Note: the PDK is modified. The flow below ran on IHP SG13G2 with a modified .lib file, in which the cells' delays, pin capacitances and power were randomly rescaled. The results are therefore not those of the original IHP SG13G2. The other PDK files (.lef, .gds, wire RC) are unchanged.

$ cat src/rtl/mux21_feeder.sv
// mux21_feeder: two-channel MSB-first serializer driving the S1/D0/D1 inputs of a 2-1 selector
module mux21_feeder #(
  parameter int W = 4
) (
  input  logic         CLK,
  input  logic         RST,
  input  logic         START,
  input  logic [W-1:0] A,
  input  logic [W-1:0] B,
  output logic         READY,
  output logic         S1,
  output logic         D0,
  output logic         D1,
  output logic         VALID,
  output logic         DONE
);
  localparam int CW = (W > 1) ? $clog2(W) : 1;
  typedef enum logic [1:0] {IDLE, SEND, FIN} state_t;
  state_t state_q, state_d;
  logic [W-1:0] sha_q, sha_d, shb_q, shb_d;
  logic [CW-1:0] cnt_q, cnt_d;
  logic phase_q, phase_d, send_d;
  logic s1_q, d0_q, d1_q, valid_q, done_q;
  always_comb begin
    state_d = state_q;
    sha_d   = sha_q;
    shb_d   = shb_q;
    cnt_d   = cnt_q;
    phase_d = phase_q;
    case (state_q)
      IDLE: if (START) begin
        sha_d   = A;
        shb_d   = B;
        cnt_d   = '0;
        phase_d = 1'b0;
        state_d = SEND;
      end
      SEND: begin
        phase_d = ~phase_q;
        if (phase_q) begin
          sha_d   = sha_q << 1;
          shb_d   = shb_q << 1;
          cnt_d   = cnt_q + CW'(1);
          state_d = (cnt_q == CW'(W - 1)) ? FIN : SEND;
        end
      end
      default: state_d = IDLE;
    endcase
  end
  // Output registers are loaded from the next state so they always match the state they describe
  assign send_d = (state_d == SEND);
  always_ff @(posedge CLK or posedge RST) begin
    if (RST) begin
      state_q <= IDLE;
      sha_q   <= '0;
      shb_q   <= '0;
      cnt_q   <= '0;
      phase_q <= 1'b0;
      s1_q    <= 1'b0;
      d0_q    <= 1'b0;
      d1_q    <= 1'b0;
      valid_q <= 1'b0;
      done_q  <= 1'b0;
    end else begin
      state_q <= state_d;
      sha_q   <= sha_d;
      shb_q   <= shb_d;
      cnt_q   <= cnt_d;
      phase_q <= phase_d;
      s1_q    <= send_d & phase_d;
      d0_q    <= send_d & sha_d[W-1];
      d1_q    <= send_d & shb_d[W-1];
      valid_q <= send_d;
      done_q  <= (state_d == FIN);
    end
  end
  assign READY = (state_q == IDLE);
  assign S1    = s1_q;
  assign D0    = d0_q;
  assign D1    = d1_q;
  assign VALID = valid_q;
  assign DONE  = done_q;
endmodule

$ cat config.mk
export PLATFORM = ihp-sg13g2
export DESIGN_NAME = mux21_feeder
export DESIGN_NICKNAME = d
export VERILOG_FILES = /design/src/rtl/mux21_feeder.sv
export SDC_FILE = /design/constraint.sdc
export NUM_CORES = 1
export LEC_CHECK = 0
export ABC_CLOCK_PERIOD_IN_PS = 1000
export BUFFER_PORTS_ARGS = -buffer_cell sg13g2_buf_2
export CORE_AREA = 18 18 81 84
export DETAILED_ROUTE_END_ITERATION = 8
export DIE_AREA = 0 0 99 102
export LIB_FILES = /design/modified/sg13g2_stdcell_typ_1p20V_25C.lib
export PLACE_DENSITY = 0.73
export REMOVE_ABC_BUFFERS = 1
export SETUP_SLACK_MARGIN = 0.1
export SLEW_MARGIN = 15
export SYNTH_ARGS = -nofsm -noshare
export SYNTH_HDL_FRONTEND = slang
export SYNTH_SLANG_ARGS = --single-unit
$ cat constraint.sdc
create_clock -name CLK -period 1 [get_ports CLK]
set_input_delay 0.05 -clock CLK [delete_from_list [all_inputs] [get_ports CLK]]
set_output_delay 0.05 -clock CLK [all_outputs]
set_load 0.02 [all_outputs]
$ cat ihp-sg13g2_excerpts/config.mk
# Excerpt of ihp-sg13g2/config.mk
# The design's config.mk overrides what is set with ?=.
export DONT_USE_CELLS += \
sg13g2_lgcp_1 \
sg13g2_sighold \
sg13g2_slgcp_1 \
sg13g2_dfrbp_2
export CORE_MARGIN ?= 17.5
export PLACE_DENSITY ?= 0.65
export MIN_ROUTING_LAYER    ?= Metal2
export MAX_ROUTING_LAYER    ?= Metal5
$ cat ihp-sg13g2_excerpts/tech.lef
# Excerpt of ihp-sg13g2/lef/sg13g2_tech.lef
LAYER Metal1
  TYPE ROUTING ;
  DIRECTION HORIZONTAL ;
  PITCH 0.42 ;
  WIDTH 0.16 ;
END Metal1
LAYER Metal2
  TYPE ROUTING ;
  DIRECTION VERTICAL ;
  PITCH 0.48 ;
  WIDTH 0.20 ;
END Metal2
LAYER Metal3
  TYPE ROUTING ;
  DIRECTION HORIZONTAL ;
  PITCH 0.42 ;
  WIDTH 0.20 ;
END Metal3
LAYER Metal4
  TYPE ROUTING ;
  DIRECTION VERTICAL ;
  PITCH 0.48 ;
  WIDTH 0.20 ;
END Metal4
LAYER Metal5
  TYPE ROUTING ;
  DIRECTION HORIZONTAL ;
  PITCH 0.42 ;
  WIDTH 0.20 ;
END Metal5
# Excerpt of ihp-sg13g2/lef/sg13g2_stdcell.lef
SITE CoreSite
  CLASS CORE ;
  SIZE 0.48 BY 3.78 ;
END CoreSite
$ cat ihp-sg13g2_excerpts/setRC.tcl
# Excerpt of ihp-sg13g2/setRC.tcl
# kohm/um and pF/um, for estimates until the routed wires are extracted.
set_layer_rc -layer Metal2 -resistance 2.53519E-03 -capacitance 1.69121E-04
set_layer_rc -layer Metal3 -resistance 1.54329E-03 -capacitance 1.82832E-04
set_layer_rc -layer Metal4 -resistance 6.31424E-04 -capacitance 1.66454E-04
set_layer_rc -layer Metal5 -resistance 6.84051E-04 -capacitance 8.57431E-05
set_wire_rc -signal -resistance 2.07259E-03 -capacitance 1.73072E-04
set_wire_rc -clock -resistance 2.48603E-03 -capacitance 1.44812E-04
$ cat ihp-sg13g2_excerpts/modified/cells.lib
/* modified .lib: these are not the original PDK's values */
/* An excerpt, not the whole library; the values are the modified ones that the flow read. It holds,
   for a selection of cell families, the type with the most total area after synthesis (run 1). It
   also covers part of the worst setup path after layout (run 1). Some of that path's arcs have
   their delay table, with only the index points near the path's slews and loads. Where several
   tables fit an arc's edges, the slowest sets its delay; tables that set no delay on this path are
   left out. Further tables are examples, with their first few index points only. Everything else is
   left out. */
/* /design/modified/sg13g2_stdcell_typ_1p20V_25C.lib (modified) */
library (sg13g2_stdcell_typ_1p20V_25C) {
  delay_model : table_lookup;
  capacitive_load_unit (1,pf);
  leakage_power_unit : "1pW";
  time_unit : "1ns";
  voltage_unit : "1V";
  nom_voltage : 1.2;
  power_lut_template (POWER_7x7ds1) {
    variable_1 : input_transition_time;
    variable_2 : total_output_net_capacitance;
  }
  lu_table_template (TIMING_DELAY_7x7ds1) {
    variable_1 : input_net_transition;
    variable_2 : total_output_net_capacitance;
  }
  power_lut_template (passive_POWER_7x1ds1) {
    variable_1 : input_transition_time;
  }
  cell (sg13g2_a221oi_1) {
    area : 14.5152;
    cell_leakage_power : 161.013;
    pin (Y) {
      direction : "output";
      function : "!((A1*A2)+(B1*B2)+C1)";
      timing () {
        related_pin : "A1";
        timing_sense : negative_unate;
        timing_type : combinational;
        cell_rise (TIMING_DELAY_7x7ds1) {
          index_1 ("0.0186, 0.0966");
          index_2 ("0.001, 0.0234");
          values ( \
            "0.134555, 0.387261", \
            "0.170273, 0.425628" \
          );
        }
      }
    }
    pin (A1) {
      direction : "input";
      capacitance : 0.00314454;
    }
    pin (A2) {
      direction : "input";
      capacitance : 0.00318262;
    }
    pin (B1) {
      direction : "input";
      capacitance : 0.0031;
    }
    pin (B2) {
      direction : "input";
      capacitance : 0.00320183;
    }
    pin (C1) {
      direction : "input";
      capacitance : 0.00302725;
    }
  }
  cell (sg13g2_and3_1) {
    area : 12.7008;
    cell_leakage_power : 284.524;
    pin (X) {
      direction : "output";
      function : "(A*B*C)";
      timing () {
        related_pin : "A";
        timing_sense : positive_unate;
        timing_type : combinational;
        cell_rise (TIMING_DELAY_7x7ds1) {
          index_1 ("0.0186, 0.0966, 0.174");
          index_2 ("0.001, 0.0234");
          values ( \
            "0.0916984, 0.168818", \
            "0.124134, 0.201774", \
            "0.147746, 0.226952" \
          );
        }
      }
      internal_power () {
        related_pin : "C";
        rise_power (POWER_7x7ds1) {
          index_1 ("0.0186, 0.0966, 0.174");
          index_2 ("0.001, 0.0234");
          values ( \
            "0.00909117, 0.00941634", \
            "0.00889446, 0.0092214", \
            "0.00885991, 0.00909963" \
          );
        }
      }
    }
    pin (A) {
      direction : "input";
      capacitance : 0.00213;
    }
    pin (B) {
      direction : "input";
      capacitance : 0.0021121;
    }
    pin (C) {
      direction : "input";
      capacitance : 0.00211888;
    }
  }
  cell (sg13g2_buf_1) {
    area : 7.2576;
    pin (X) {
      direction : "output";
      function : "A";
      timing () {
        related_pin : "A";
        timing_sense : positive_unate;
        timing_type : combinational;
        cell_rise (TIMING_DELAY_7x7ds1) {
          index_1 ("0.174, 0.3294");
          index_2 ("0.001, 0.0234");
          values ( \
            "0.137, 0.225428", \
            "0.175439, 0.267569" \
          );
        }
      }
    }
    pin (A) {
      direction : "input";
      capacitance : 0.00167491;
    }
  }
  cell (sg13g2_buf_16) {
    area : 45.36;
    cell_leakage_power : 1856.42;
    pin (X) {
      direction : "output";
      function : "A";
      internal_power () {
        related_pin : "A";
        rise_power (POWER_7x7ds1) {
          index_1 ("0.0186, 0.0966, 0.174");
          index_2 ("0.001, 0.3744");
          values ( \
            "0.0461459, 0.0513527", \
            "0.0454203, 0.0490343", \
            "0.0461595, 0.0482423" \
          );
        }
      }
    }
    pin (A) {
      direction : "input";
      capacitance : 0.0126169;
    }
  }
  cell (sg13g2_dfrbpq_1) {
    area : 48.9888;
    cell_leakage_power : 1097.61;
    pin (Q) {
      direction : "output";
      function : "IQ";
    }
    pin (CLK) {
      direction : "input";
      capacitance : 0.00227114;
      internal_power () {
        rise_power (passive_POWER_7x1ds1) {
          index_1 ("0.0186, 0.0966");
          values ( \
            "0.00718042, 0.00692933" \
          );
        }
      }
    }
    pin (D) {
      direction : "input";
      capacitance : 0.00116409;
    }
    pin (RESET_B) {
      direction : "input";
      capacitance : 0.00417106;
    }
    ff (IQ,IQN) {
      clear : "RESET_B'";
      clocked_on : "CLK";
      next_state : "D";
    }
  }
  cell (sg13g2_dfrbpq_2) {
    area : 50.8032;
    pin (Q) {
      direction : "output";
      function : "IQ";
      timing () {
        related_pin : "CLK";
        timing_sense : non_unate;
        timing_type : rising_edge;
        cell_rise (TIMING_DELAY_7x7ds1) {
          index_1 ("0.0186, 0.0966");
          index_2 ("0.001, 0.0468, 0.078");
          values ( \
            "0.229446, 0.327766, 0.387441", \
            "0.280888, 0.379195, 0.438826" \
          );
        }
      }
    }
    pin (CLK) {
      direction : "input";
      capacitance : 0.00227883;
    }
    pin (D) {
      direction : "input";
      capacitance : 0.00116709;
    }
    pin (RESET_B) {
      direction : "input";
      capacitance : 0.00420719;
    }
    ff (IQ,IQN) {
      clear : "RESET_B'";
      clocked_on : "CLK";
      next_state : "D";
    }
  }
  cell (sg13g2_inv_1) {
    area : 5.4432;
    cell_leakage_power : 134.827;
    pin (Y) {
      direction : "output";
      function : "!(A)";
      timing () {
        related_pin : "A";
        timing_sense : negative_unate;
        timing_type : combinational;
        cell_rise (TIMING_DELAY_7x7ds1) {
          index_1 ("0.0186, 0.0966");
          index_2 ("0.001, 0.0234, 0.039");
          values ( \
            "0.0242663, 0.100178, 0.151202", \
            "0.0470034, 0.150307, 0.203364" \
          );
        }
      }
    }
    pin (A) {
      direction : "input";
      capacitance : 0.00295347;
    }
  }
  cell (sg13g2_mux2_1) {
    area : 18.144;
    cell_leakage_power : 431.093;
    pin (X) {
      direction : "output";
      function : "(!S*A0)+(S*A1)";
      timing () {
        related_pin : "A0";
        timing_sense : positive_unate;
        timing_type : combinational;
        cell_rise (TIMING_DELAY_7x7ds1) {
          index_1 ("0.0186, 0.0966");
          index_2 ("0.001, 0.0234, 0.039");
          values ( \
            "0.0707639, 0.134018, 0.173778", \
            "0.102573, 0.166126, 0.205972" \
          );
        }
      }
    }
    pin (A0) {
      direction : "input";
      capacitance : 0.00219663;
    }
    pin (A1) {
      direction : "input";
      capacitance : 0.00227884;
    }
    pin (S) {
      direction : "input";
      capacitance : 0.00398974;
    }
  }
  cell (sg13g2_nand2_1) {
    area : 7.2576;
    pin (Y) {
      direction : "output";
      function : "!(A*B)";
      timing () {
        related_pin : "B";
        timing_sense : negative_unate;
        timing_type : combinational;
        cell_fall (TIMING_DELAY_7x7ds1) {
          index_1 ("0.0186, 0.0966");
          index_2 ("0.001, 0.0234");
          values ( \
            "0.0508383, 0.185854", \
            "0.0865569, 0.239337" \
          );
        }
      }
    }
    pin (A) {
      direction : "input";
      capacitance : 0.00271277;
    }
    pin (B) {
      direction : "input";
      capacitance : 0.00279943;
    }
  }
  cell (sg13g2_nand4_1) {
    area : 10.8864;
    cell_leakage_power : 170.324;
    pin (Y) {
      direction : "output";
      function : "!(A*B*C*D)";
    }
    pin (A) {
      direction : "input";
      capacitance : 0.00269877;
    }
    pin (B) {
      direction : "input";
      capacitance : 0.00282972;
    }
    pin (C) {
      direction : "input";
      capacitance : 0.00284733;
    }
    pin (D) {
      direction : "input";
      capacitance : 0.00281938;
    }
  }
  cell (sg13g2_nor2b_2) {
    area : 12.7008;
    pin (Y) {
      direction : "output";
      function : "!(A+!B_N)";
      timing () {
        related_pin : "B_N";
        timing_sense : positive_unate;
        timing_type : combinational;
        cell_rise (TIMING_DELAY_7x7ds1) {
          index_1 ("0.0186, 0.0966");
          index_2 ("0.001, 0.0468");
          values ( \
            "0.123335, 0.335952", \
            "0.183037, 0.395839" \
          );
        }
      }
    }
    pin (A) {
      direction : "input";
      capacitance : 0.00521792;
    }
    pin (B_N) {
      direction : "input";
      capacitance : 0.00246603;
    }
  }
  cell (sg13g2_nor4_1) {
    area : 10.8864;
    cell_leakage_power : 196.531;
    pin (Y) {
      direction : "output";
      function : "!(A+B+C+D)";
    }
    pin (A) {
      direction : "input";
      capacitance : 0.00274781;
    }
    pin (B) {
      direction : "input";
      capacitance : 0.00276276;
    }
    pin (C) {
      direction : "input";
      capacitance : 0.00273454;
    }
    pin (D) {
      direction : "input";
      capacitance : 0.00260598;
    }
  }
  cell (sg13g2_o21ai_1) {
    area : 9.072;
    cell_leakage_power : 170.964;
    pin (Y) {
      direction : "output";
      function : "!((A1+A2)*B1)";
      timing () {
        related_pin : "B1";
        timing_sense : negative_unate;
        timing_type : combinational;
        when : "(!A1 * A2)";
        cell_rise (TIMING_DELAY_7x7ds1) {
          index_1 ("0.0186, 0.0966, 0.174");
          index_2 ("0.001, 0.0234");
          values ( \
            "0.0345989, 0.137099", \
            "0.0659894, 0.194378", \
            "0.0825162, 0.242154" \
          );
        }
      }
    }
    pin (A1) {
      direction : "input";
      capacitance : 0.00293325;
    }
    pin (A2) {
      direction : "input";
      capacitance : 0.00290632;
    }
    pin (B1) {
      direction : "input";
      capacitance : 0.00279238;
    }
  }
  cell (sg13g2_or3_1) {
    area : 12.7008;
    cell_leakage_power : 151.185;
    pin (X) {
      direction : "output";
      function : "(A+B+C)";
      timing () {
        related_pin : "A";
        timing_sense : positive_unate;
        timing_type : combinational;
        cell_rise (TIMING_DELAY_7x7ds1) {
          index_1 ("0.0186, 0.0966, 0.174");
          index_2 ("0.001, 0.0234");
          values ( \
            "0.060683, 0.124265", \
            "0.0991155, 0.163068", \
            "0.125245, 0.190224" \
          );
        }
      }
    }
    pin (A) {
      direction : "input";
      capacitance : 0.00194567;
    }
    pin (B) {
      direction : "input";
      capacitance : 0.00189572;
    }
    pin (C) {
      direction : "input";
      capacitance : 0.00180231;
    }
  }
}
Results with the modified .lib:
Yosys cells after proc, flatten, opt, wreduce, memory -nomap -nowiden
Index checks and enable logic that the tools add are counted.
Storage, ports and cells
  flip-flop bits (word level): 18
  input bits: 11
  output and inout bits: 6
  word-level logic and storage cells: 41
Operators by class
  add/subtract/negate cells: 1
  eq/ne operators: 6
  muxes and demuxes: 15
  bitwise operators: 4
  reduce and logical (&&, ||, !) cells: 3
Operator list (count)
  2-to-1 mux 4 bit: 4
  case mux 4 bit (2 select lines): 2
  2-to-1 mux 2 bit: 5
  case mux 2 bit (2 select lines): 2
  == test 2 x 1 -> 1 bit (second input constant): 2
  == test 2 bit (second input constant): 2
  != test 2 bit (second input constant): 2
  AND 1 bit: 3
  AND reduction 3 bit: 1
  adder 2 x 1 -> 2 bit (second input constant): 1
  logical NOT 2 bit: 1
  case mux 1 bit (2 select lines): 1
  nonzero test 2 bit: 1
  2-to-1 mux 1 bit: 1
  inverter 1 bit: 1

Logic depth before layout (Yosys ltp)
Gate-level depths: netlist (run 1).
  depth after elaboration: 6
  depth in mapped cells: 5
  gate-level depth less buffers: 3

Least setup slack after synthesis (run 1)
OpenSTA, ideal clock, no wires.
  path type: register -> register
  from: register VALID (netlist name)
  to: register sha_q[1]
  library setup time: 0.165 ns
  arrival: 1.065 ns
  required time: 0.835 ns
  slack: -0.230 ns
  stages on the path, launching flop included: 6
  buffers on the path: 2
  clock period less this slack: 1.230 ns
  cell sequence: dfrbpq_1 -> buf_16 -> nor2b_2 -> buf_8 -> a221oi_1 -> or3_1
RTL lines
  end signal, assigned: line 55  | sha_q <= '0;
  end signal, assigned: line 66  | sha_q <= sha_d;
  end, declared: line 20  | logic [W-1:0] sha_q, sha_d, shb_q, shb_d;

The excerpt's cells in the synthesized netlist (run 1)
Instances and area
  dfrbpq_1: count 16, area of all instances 783.8 um^2
  and3_1: count 9, area of all instances 114.3 um^2
  buf_16: count 2, area of all instances 90.7 um^2
  a221oi_1: count 6, area of all instances 87.1 um^2
  inv_1: count 13, area of all instances 70.8 um^2
  or3_1: count 4, area of all instances 50.8 um^2
  o21ai_1: count 5, area of all instances 45.4 um^2
  mux2_1: count 2, area of all instances 36.3 um^2
  nand4_1: count 3, area of all instances 32.7 um^2
  nor4_1: count 2, area of all instances 21.8 um^2
  buf_1: count 2, area of all instances 14.5 um^2
  nand2_1: count 2, area of all instances 14.5 um^2
  nor2b_2: count 1, area of all instances 12.7 um^2
  other types (11): count 22, area of all instances 252.1 um^2
  all cells: count 89, area of all instances 1627.4 um^2

Slew, load and delay along the final worst setup path (run 1)
Loads are pin plus wire capacitance. Wire resistance can move a delay away from a plain table lookup.
Start of the path
  path type: register -> register
  clock arrival at the launching flip-flop: 0.2364 ns
Arcs
  dfrbpq_2: pins CLK->Q, edge in and out rise->rise, wire delay to the input 0.0000 ns, input slew 0.0602 ns, load capacitance 0.0157 pF, arc delay 0.2884 ns
  nor2b_2: pins B_N->Y, edge in and out rise->rise, wire delay to the input 0.0002 ns, input slew 0.0615 ns, load capacitance 0.0273 pF, arc delay 0.2780 ns
  buf_1: pins A->X, edge in and out rise->rise, wire delay to the input 0.0005 ns, input slew 0.2048 ns, load capacitance 0.0142 pF, arc delay 0.1970 ns
  nand2_1: pins B->Y, edge in and out rise->fall, wire delay to the input 0.0002 ns, input slew 0.0915 ns, load capacitance 0.0091 pF, arc delay 0.1390 ns
  o21ai_1: pins B1->Y, edge in and out fall->rise, wire delay to the input 0.0001 ns, input slew 0.1087 ns, load capacitance 0.0019 pF, arc delay 0.0737 ns
At the end point
  arrival: 1.2136 ns
  required time: 1.0610 ns
  slack: -0.1526 ns

Results with the modified .lib:
==> results of run 1 <==
## how the worst max path moves through the flow
| stage | depth (start not counted) | end | slack (ns) |
|---|---|---|---|
| after floorplan | 3 | sha_q[0]$_DFFE_PP0P_ | -0.40 |
| after global placement | 4 | D0$_DFF_PP0_ | -0.1 |
| after detailed placement | 4 | D0$_DFF_PP0_ | -0.15 |
| after CTS | 4 | shb_q[3]$_DFF_PP0_ | -0.12 |
| after global routing | 4 | sha_q[0]$_DFFE_PP0P_ | -0.24 |
| final | 4 | phase_q$_DFF_PP0_ | -0.15 |
## area by class of cell
type,instances,area share
inverters,13,0.0350
flip-flops and latches,16,0.381
clock buffers,5,0.0219
multi-input cells,52,0.287
repair buffers,49,0.276
## state kept, by name, indices dropped and copies added, names as in the netlist
register  count
sha_q         4
shb_q         4
cnt_q         2
D0            1
D1            1
S1            1
VALID         1
phase_q       1
state_q       1
## layout by cell type (no fill, tap or decap)
cell type / n
buf_2: 24
buf_16: 2
nand4_1: 3
inv_1: 12
inv_2: 1
dfrbpq_1: 13
dfrbpq_2: 3
buf_1: 21
or2_2: 1
or3_1: 4
and2_1: 5
buf_8: 6
nor2b_2: 1
nor2_1: 1
nand2b_1: 2
nor2_2: 2
nor4_1: 2
a21o_1: 2
o21ai_1: 5
a221oi_1: 6
and3_1: 9
or2_1: 1
nand3_1: 1
buf_4: 1
a22oi_1: 3
nand2_1: 2
mux2_1: 2
## cells by family after synthesis
| family | Yosys count |
|---|---|
| AND/OR/NAND/NOR | 34 |
| buffers and inverters | 21 |
| AO/OA/AOI/OAI | 16 |
| flip-flops | 16 |
| multiplexers | 2 |
## critical path, cell delays in order, from the launching register on
cell and delay (ns):
dfrbpq_2 0.29, nor2b_2 0.28, buf_1 0.20, nand2_1 0.14, o21ai_1 0.07
## what timing repair did
item                                    in CTS  in global routing
endpoints found under the setup margin      19                 19
resized for setup                           16                  7
cloned                                       0                  0
pin swaps                                    4                  6
endpoints found under the hold margin        0                  0
setup buffers                                6                  6
## stage by stage
| stage | setup slack, ns | util | std cells | hold slack, ns | setup TNS (ns) |
|---|---|---|---|---|---|
| after floorplan | -0.399 | - | 81 | 0.246 | -4.52 |
| after global placement | -0.0983 | 0.437 | 118 | 0.334 | -0.919 |
| after detailed placement | -0.146 | 0.437 | 118 | 0.338 | -1.65 |
| after CTS | -0.122 | 0.492 | 129 | 0.0796 | -1.47 |
| after global routing | -0.235 | 0.517 | 135 | 0.0606 | -3.10 |
| final | -0.153 | 0.517 | 135 | 0.0829 | -2.10 |
## where the power goes
part	internal, mW	switching, mW
combinational	0.458	0.467
sequential	0.800	0.100
clock	0.0616	0.116
## layer usage
metal   track usage  up-vias  wire [um]  share of wire
Metal5            0        -          0              0
Metal2        0.104      312       1570           0.54
Metal1            -      414          -              -
Metal3       0.0743       21       1270           0.43
Metal4            0        0         97          0.033
==> results.tsv, run 1 <==
metric	value	unit
outcome	complete, but fails checks	
violations	negative setup slack	
min_path_type	input port to flop	
drt_iter0_markers	72	
slew_viol_final	0	
end_kind	flop	
holdBufCountCts	0	
nWellTaps	0	
numCtsBuffers	5	
syn_area_per_cell	18.3	um2
hold_violations	0	
max_cap_viol_count	0	
tritoncts	done	
grt_pass1_wl	4710	um
finalSetupViolations	17	
die_h	102	um
die_x	99	um
worst_ep_arrival_time	1.21	ns
synthFlopType	dfrbpq_1	
drive_gt1_frac	0.304	
clock_latency	0.24	ns
clock_sinks	16	
required	1.06	ns
powerDensity	966	mW/mm2
synth.mux.area_fraction	0.0223	
rsz0062_at_grt	true	
r2r_cells	4	
drv_fanout	0	
grt_pass1_vias	781	
synth_compound_area_frac	0.117	
cts.htree.levels	2	
core	0.00401	mm2
synth_seq_area_share	0.482	
cts.path.max_buffers	2	
antenna_found_initial	0	
worst-r2r-setup-slack	-0.15	ns
vias	747	
yosysMostFrequentCell	dfrbpq_1	
worst_hold_startpoint	B[0]	
detailed_place_hpwl	2110	um
multi_input_area	595	um2
yosysTopAreaCellShare	0.482	
num-nets-final	148	
dieArea	0.0101	mm2
timing.rr.start	VALID$_DFF_PP0_	
setup.worst_path.start	VALID$_DFF_PP0_	
grt_max_degree	9	
synth_comb_area_leader	simple AND/OR/NAND/NOR gates	
cts_root_buf	buf_2	
routed_wl	2940	um
globalRoute.totalOverflow	0	
startpoint_type	flop	
hold_depth	3	
track_usage	0.0440	
fin_crit	1.15	ns
rows	17	
netlist_top_cells_count	dfrbpq_1 (16), inv_1 (13), and3_1 (9)	
fmax	0.868	GHz
io_pins	17	
total_power	2.00	mW
hold_end	shb_q[0]$_DFFE_PP0P_	
synth_warnings	1	
postPlaceCellArea	0.00175	mm2
fin_worst_skew	0.00969	ns
synthTopCellsByArea	dfrbpq_1 (48%), and3_1 (7.0%), buf_16 (5.6%), a221oi_1 (5.4%), inv_1 (4.3%)	
synth_top_area_cell	dfrbpq_1	
worstSetupPathType	flop to flop	
portBuffers	16	
register_area	789	um2
wl_per_cell	21.8	um
vdd_ir_drop_max	0.00918	V
path_clk_slew	0.06	ns
globalplace.congestion	0.513	
p_leak	155	nW
max-slew-margin-rel	0.894	
fill_cells	244	
viasPerCell	5.53	
ys_types	24	
start_util	0.406	
fin_crit_sh	1.15	
drcViolationCount	0	
worst_slew_pin_slew	0.265	ns
postSynthCellCount	89	
synthSimpleGateAreaFrac	0.224	
design_area	0.00207	mm2
cp_max_fo	7	
antennaDiodeCount	0	
syn_to_final_growth	27.4	%
synth_area	0.00163	mm2
r2r_end	phase_q$_DFF_PP0_	
ant_nets	0	
firstDrtPassIters	4	
synth_xor_area_frac	0	
worst_slack	-0.153	ns
ys_ff_latch	16	
Power figures use the tool's default switching activity.
==> run 2, diff against run 1 <==
--- a/config.mk
+++ b/config.mk
@@ -5,14 +5,14 @@
 export SDC_FILE = /design/constraint.sdc
 export NUM_CORES = 1
 export LEC_CHECK = 0
+export ABC_AREA = 1
 export ABC_CLOCK_PERIOD_IN_PS = 1000
 export BUFFER_PORTS_ARGS = -buffer_cell sg13g2_buf_2
 export CORE_AREA = 18 18 81 84
 export DETAILED_ROUTE_END_ITERATION = 8
 export DIE_AREA = 0 0 99 102
 export LIB_FILES = /design/modified/sg13g2_stdcell_typ_1p20V_25C.lib
-export PLACE_DENSITY = 0.73
-export REMOVE_ABC_BUFFERS = 1
+export PLACE_DENSITY = 0.62
 export SETUP_SLACK_MARGIN = 0.1
 export SLEW_MARGIN = 15
 export SYNTH_ARGS = -nofsm -noshare
Results with the modified .lib:
==> results.tsv, run 2 <==
metric	value	unit	change
worstSetupPathType	flop to flop		
cts.htree.levels	2		unchanged
synthFlopType	dfrbpq_1		
ys_types	15		-38%
max-slew-margin-rel	0.923		+0.0286
antennaDiodeCount	0		unchanged
fin_crit_sh	1.08		-0.0746
synth_top_area_cell	dfrbpq_1		
slowest_stage	dfrbpq_2		
clock_sinks	16		unchanged
num-nets-final	120		-19%
path_clk_slew	0.07	ns	about the same
core	0.00401	mm2	unchanged
p_leak	178	nW	+14%
outcome	complete, but fails checks		
fin_crit	1.08	ns	-0.0746 ns
portBuffers	16		unchanged
rsz0062_at_grt	true		
hold_violations	0		unchanged
cp_cell_sequence	inv_4 -> nand3_1 -> buf_1 -> nand3_1 -> a21oi_2		
cp_max_fo	3		-4
end_kind	flop		
postSynthCellCount	74		-17%
viasPerCell	5.07		-8.3%
numCtsBuffers	5		unchanged
synth_area	0.00127	mm2	-22%
ys_ff_latch	16		unchanged
postPlaceCellArea	0.00149	mm2	-15%
max_cap_viol_count	0		unchanged
netlist_top_cells_count	dfrbpq_1 (16), nand2_1 (16), inv_1 (12)		
fin_worst_skew	0.00735	ns	-0.00233 ns
grt_max_degree	8		-1
synthTopCellsByArea	dfrbpq_1 (62%), nand2_1 (9.2%), inv_1 (5.2%), nand3_1 (3.6%), a22oi_1 (3.4%)		
power_frac_seq	0.495		+0.045
ant_nets	0		unchanged
cts_root_buf	buf_2		
grt_pass1_wl	3590	um	-24%
routed_wl	2220	um	-24%
finalSetupTns	-0.642	ns	+1.45 ns
fmax	0.928	GHz	+6.9%
power.share.combinational	0.391		-0.071
io_pins	17		unchanged
finalSetupViolations	13		-4
vdd_ir_drop_max	0.0101	V	+11%
clock_latency	0.24	ns	about the same
synth_warnings	1		unchanged
track_usage	0.0341		-0.00991
antenna_found_initial	0		unchanged
violations	negative setup slack		
worst_slew_pin_slew	0.193	ns	-0.0717 ns
mappedNetlistNets	85		
layout_commonest_cell	buf_2		
holdBufCountCts	0		unchanged
cts.path.max_buffers	2		unchanged
worst_ep_arrival_time	1.15	ns	-0.06 ns
die_x	99	um	unchanged
slowest_delay	0.30	ns	about the same
die_h	102	um	unchanged
route.metal4.wl	0	um	-100%
firstDrtPassIters	3		-1
grt_pass1_vias	596		-24%
drv_fanout	0		unchanged
syn_to_final_growth	28.5	%	
total_power	1.84	mW	-8.3%
drive_gt1_frac	0.400		+0.0963
place_ws	-0.0903	ns	+0.0553 ns
required	1.07	ns	about the same
start_util	0.316		-0.0896
swShare	0.367		+0.0254
vias	558		-25%
crit_family	flip-flops		
wl_per_cell	20.2	um	-7.3%
globalRoute.totalOverflow	0		unchanged
detailed_place_hpwl	1680	um	-20%
drt_iter0_markers	40		-44%
path_buf_inv	2		+1
drt-metal2-wl	1140	um	-27%
rows	17		unchanged
p_sw	673	uW	-1.5%
min_path_type	input port to flop		
globalplace.congestion	0.490		-4.6%
powerDensity	1130	mW/mm2	+17%
syn_area_per_cell	17.1	um2	-6.3%
final_cell_mix	buf_2 (26), dfrbpq_1 (14), nand2_1 (13)		
dieArea	0.0101	mm2	unchanged
tritoncts	done		
worst_slack	-0.0780	ns	+0.0746 ns
startpoint_type	flop		
slew_viol_final	0		unchanged
path_common_cell	nand3_1		
p_int	1.16	mW	-12%
yosysTopAreaCellShare	0.618		+0.136
p_clk_frac	0.114		+0.025
synth_seq_area_share	0.618		+0.136
nWellTaps	0		unchanged
drcViolationCount	0		unchanged
metal3_length	1080	um	-15%
biggestRegsByFlops	sha_q x4, shb_q x4, cnt_q x2		
design_area	0.00163	mm2	-21%
## run 2: cell types whose count changed after synthesis, sizes merged, moves of 3 or more
cell	previous run	this run
nand4	3	0
a21oi	0	5
nand2	2	19
o21ai	5	2
nand3	1	5
buf	8	0
a221oi	6	0
and3	9	1
## run 2: path summary, 6_finish.rpt
kind	slack [ns]	cells after the start	from	to
max	-0.08	5	state_q[1]$_DFF_PP0_	D1$_DFF_PP0_
min	0.04	3	A[0]	sha_q[0]$_DFFE_PP0P_
max reg2reg	-0.08	5	state_q[1]$_DFF_PP0_	D1$_DFF_PP0_
min reg2reg	0.43	2	shb_q[0]$_DFFE_PP0P_	shb_q[0]$_DFFE_PP0P_
max in group asynchronous	0.54	3	RST	cnt_q[1]$_DFFE_PP0P_
min in group asynchronous	0.23	2	RST	shb_q[0]$_DFFE_PP0P_
## run 2: repair_timing
item                       in CTS  in global routing
gates cloned                    0                  0
setup endpoints to repair      17                 17
setup buffers                   2                  1
resized for setup               4                  9
pin swaps                       3                  7
## run 2: per-layer routing
layer   share of wire  global-route usage
Metal5              0                   0
Metal4              0                   0
Metal3           0.49              0.0583
Metal2           0.51              0.0799
## run 2: power groups by stage
| stage | Clock [mW] | Combinational (mW) | Sequential, mW |
|---|---|---|---|
| 3_3_place_gp | 0 | 0.634 | 0.912 |
| 5_1_grt | 0.248 | 0.837 | 0.931 |
| 4_1_cts | 0.216 | 0.683 | 0.913 |
| 3_5_place_dp | 0 | 0.633 | 0.920 |
| 6_report | 0.209 | 0.718 | 0.909 |
| 2_1_floorplan | 0 | 0.382 | 0.949 |
## run 2: logic make-up (layout without fill, tap and decap cells)
group / count (synthesis) / in the layout / share of synthesized area
AOI/OAI and AO/OA: 11 / 11 / 0.0886
DFF: 16 / 16 / 0.618
buffers and inverters: 14 / 50 / 0.0687
and+or+nand+nor: 33 / 33 / 0.225
## run 2: metrics by stage
stage,cells,utilization,hold slack (ns)
floorplan,74,-,0.189
global placement,99,0.371,0.287
detailed placement,99,0.371,0.294
CTS,109,0.397,0.0435
global route,110,0.406,0.0237
finish,110,0.406,0.0418
## run 2: worst register-to-register path: cells and delay by family (launching register included)
family / cells / stage delay, ns
buf+inv: 2 / 0.20
compound gates: 1 / 0.13
simple gates: 2 / 0.29
flops: 1 / 0.30
## run 2: cell type report
| class | instances | area [um2] |
|---|---|---|
| clock buffers | 8 | 67.1 |
| fillers | 259 | 2380 |
| inverters | 14 | 94.3 |
| multi-input cells | 44 | 423 |
| flip-flops and latches | 16 | 787 |
| repair buffers | 28 | 258 |
==> run 3, diff against run 2 <==
--- a/config.mk
+++ b/config.mk
@@ -5,14 +5,14 @@
 export SDC_FILE = /design/constraint.sdc
 export NUM_CORES = 1
 export LEC_CHECK = 0
-export ABC_AREA = 1
+export ABC_AREA = 0
 export ABC_CLOCK_PERIOD_IN_PS = 1000
 export BUFFER_PORTS_ARGS = -buffer_cell sg13g2_buf_2
 export CORE_AREA = 18 18 81 84
 export DETAILED_ROUTE_END_ITERATION = 8
 export DIE_AREA = 0 0 99 102
 export LIB_FILES = /design/modified/sg13g2_stdcell_typ_1p20V_25C.lib
-export PLACE_DENSITY = 0.62
+export PLACE_DENSITY = 0.73
 export SETUP_SLACK_MARGIN = 0.1
 export SLEW_MARGIN = 15
 export SYNTH_ARGS = -nofsm -noshare
Results with the modified .lib:
==> results.tsv, run 3 (same netlist as run 1, synthesis figures left out) <==
metric	value	unit	change
num-nets-final	142		+18%
slowest_stage	dfrbpq_2		
viasPerCell	5.80		+14%
cts_root_buf	buf_2		
slew_viol_final	0		unchanged
cts.htree.levels	2		unchanged
die_x	99	um	unchanged
cp_max_fo	5		+2
power.share.combinational	0.445		+0.054
worstSetupPathType	flop to flop		
worst_slew_pin_slew	0.208	ns	+0.0148 ns
p_sw	673	uW	about the same
cp_cell_sequence	buf_1 -> buf_8 -> nand4_1 -> nand3_1 -> buf_1 -> inv_1		
worst_ep_arrival_time	1.28	ns	+0.13 ns
core	0.00401	mm2	unchanged
hold_violations	0		unchanged
start_util	0.406		+0.0896
globalplace.congestion	0.492		+0.41%
grt_pass1_wl	4480	um	+25%
portBuffers	16		unchanged
fin_crit	1.18	ns	+0.101 ns
required	1.10	ns	+0.03 ns
final_cell_mix	buf_2 (26), buf_1 (18), dfrbpq_1 (14)		
detailed_place_hpwl	2110	um	+25%
design_area	0.00202	mm2	+24%
antennaDiodeCount	0		unchanged
slowest_delay	0.29	ns	about the same
drcViolationCount	0		unchanged
postPlaceCellArea	0.00180	mm2	+21%
power_frac_seq	0.451		-0.044
fin_worst_skew	0.0122	ns	+0.00481 ns
powerDensity	961	mW/mm2	-15%
drt_iter0_markers	56		+40%
layout_commonest_cell	buf_2		
violations	negative setup slack		
vias	760		+36%
mappedNetlistNets	100		+18%
clock_sinks	16		unchanged
die_h	102	um	unchanged
biggestRegsByFlops	sha_q x4, shb_q x4, cnt_q x2		
antenna_found_initial	0		unchanged
cts.path.max_buffers	2		unchanged
path_clk_slew	0.05	ns	-0.02 ns
firstDrtPassIters	4		+1
io_pins	17		unchanged
swShare	0.346		-0.0200
rsz0062_at_grt	true		
fmax	0.848	GHz	-8.6%
routed_wl	2810	um	+27%
syn_to_final_growth	24.2	%	
fill_cells	238		-8.1%
vdd_ir_drop_max	0.00520	V	-49%
rows	17		unchanged
clock_latency	0.25	ns	about the same
outcome	complete, but fails checks		
fin_crit_sh	1.18		+0.101
min_path_type	input port to flop		
worst_slack	-0.179	ns	-0.101 ns
worst_hold_slack	0.105	ns	+0.0630 ns
p_int	1.27	mW	+9.2%
grt_pass1_vias	754		+27%
multi_input_area	621	um2	+47%
startpoint_type	flop		
grt_max_degree	8		unchanged
path_common_cell	buf_1		
finalSetupTns	-1.38	ns	-0.735 ns
max_cap_viol_count	0		unchanged
register_area	787	um2	unchanged
finalSetupViolations	15		+2
track_usage	0.0420		+0.00793
p_leak	159	nW	-11%
globalRoute.totalOverflow	0		unchanged
wl_per_cell	21.4	um	+6.3%
ant_nets	0		unchanged
p_clk_frac	0.104		-0.010
end_kind	flop		
drive_gt1_frac	0.313		-0.0870
nWellTaps	0		unchanged
tritoncts	done		
numCtsBuffers	5		unchanged
dieArea	0.0101	mm2	unchanged
max-slew-margin-rel	0.917		-0.00591
drv_fanout	0		unchanged
-- run 3: worst paths after layout --
check	start	end	slack, ns	cells past startpoint
worst min-delay path	A[0]	sha_q[0]$_DFFE_PP0P_	0.10	3
max in group asynchronous	RST	shb_q[3]$_DFF_PP0_	0.53	3
worst min register to register	sha_q[3]$_DFF_PP0_	D0$_DFF_PP0_	0.44	2
worst max-delay path	VALID$_DFF_PP0_	VALID$_DFF_PP0_	-0.18	6
worst max register to register	VALID$_DFF_PP0_	VALID$_DFF_PP0_	-0.18	6
min in group asynchronous	RST	cnt_q[0]$_DFFE_PP0P_	0.24	2
-- run 3: per-stage QoR --
step,cells,total power [mW],utilization,setup slack [ns]
floorplan,89,1.44,-,-0.171
global placement,122,1.58,0.448,-0.0806
detailed placement,122,1.61,0.448,-0.107
CTS,129,1.87,0.480,-0.124
global route,131,2.11,0.504,-0.240
finish,131,1.94,0.504,-0.179
-- run 3: power by group through the flow --
| stage | Combinational (mW) | Clock, mW | Sequential (mW) |
|---|---|---|---|
| floorplan | 0.530 | 0 | 0.907 |
| global placement | 0.697 | 0 | 0.881 |
| detailed placement | 0.719 | 0 | 0.887 |
| CTS | 0.786 | 0.212 | 0.876 |
| global route | 0.973 | 0.244 | 0.892 |
| finish | 0.864 | 0.203 | 0.876 |
-- run 3: layout make-up --
type / count / area share
clock buffer: 7 / 0.0296
sequential: 16 / 0.390
timing repair buffer: 43 / 0.239
inverter: 13 / 0.0350
multi-input combinational: 52 / 0.307
-- run 3: repair_timing --
action                                  4_1_cts  5_1_grt
pin swaps                                     4        5
resized for setup                             5        8
endpoints found under the hold margin         0        0
endpoints found under the setup margin       18       18
setup buffers                                 0        2
hold buffers                                  0        0
gates cloned                                  0        0
-- run 3: layer usage --
| layer | GRT usage | vias up | wire [um] | part of all wire |
|---|---|---|---|---|
| Metal4 | 0 | 0 | 128 | 0.046 |
| Metal5 | 0 | - | 0 | 0 |
| Metal3 | 0.0643 | 24 | 1200 | 0.43 |
| Metal1 | - | 405 | - | - |
| Metal2 | 0.108 | 331 | 1480 | 0.53 |
-- run 3: critical path: cells and delay by family, from the launching register on --
family                 cells  cell delay (ns)
and+or+nand+nor            2             0.35
DFF                        1             0.29
buffers and inverters      4             0.39
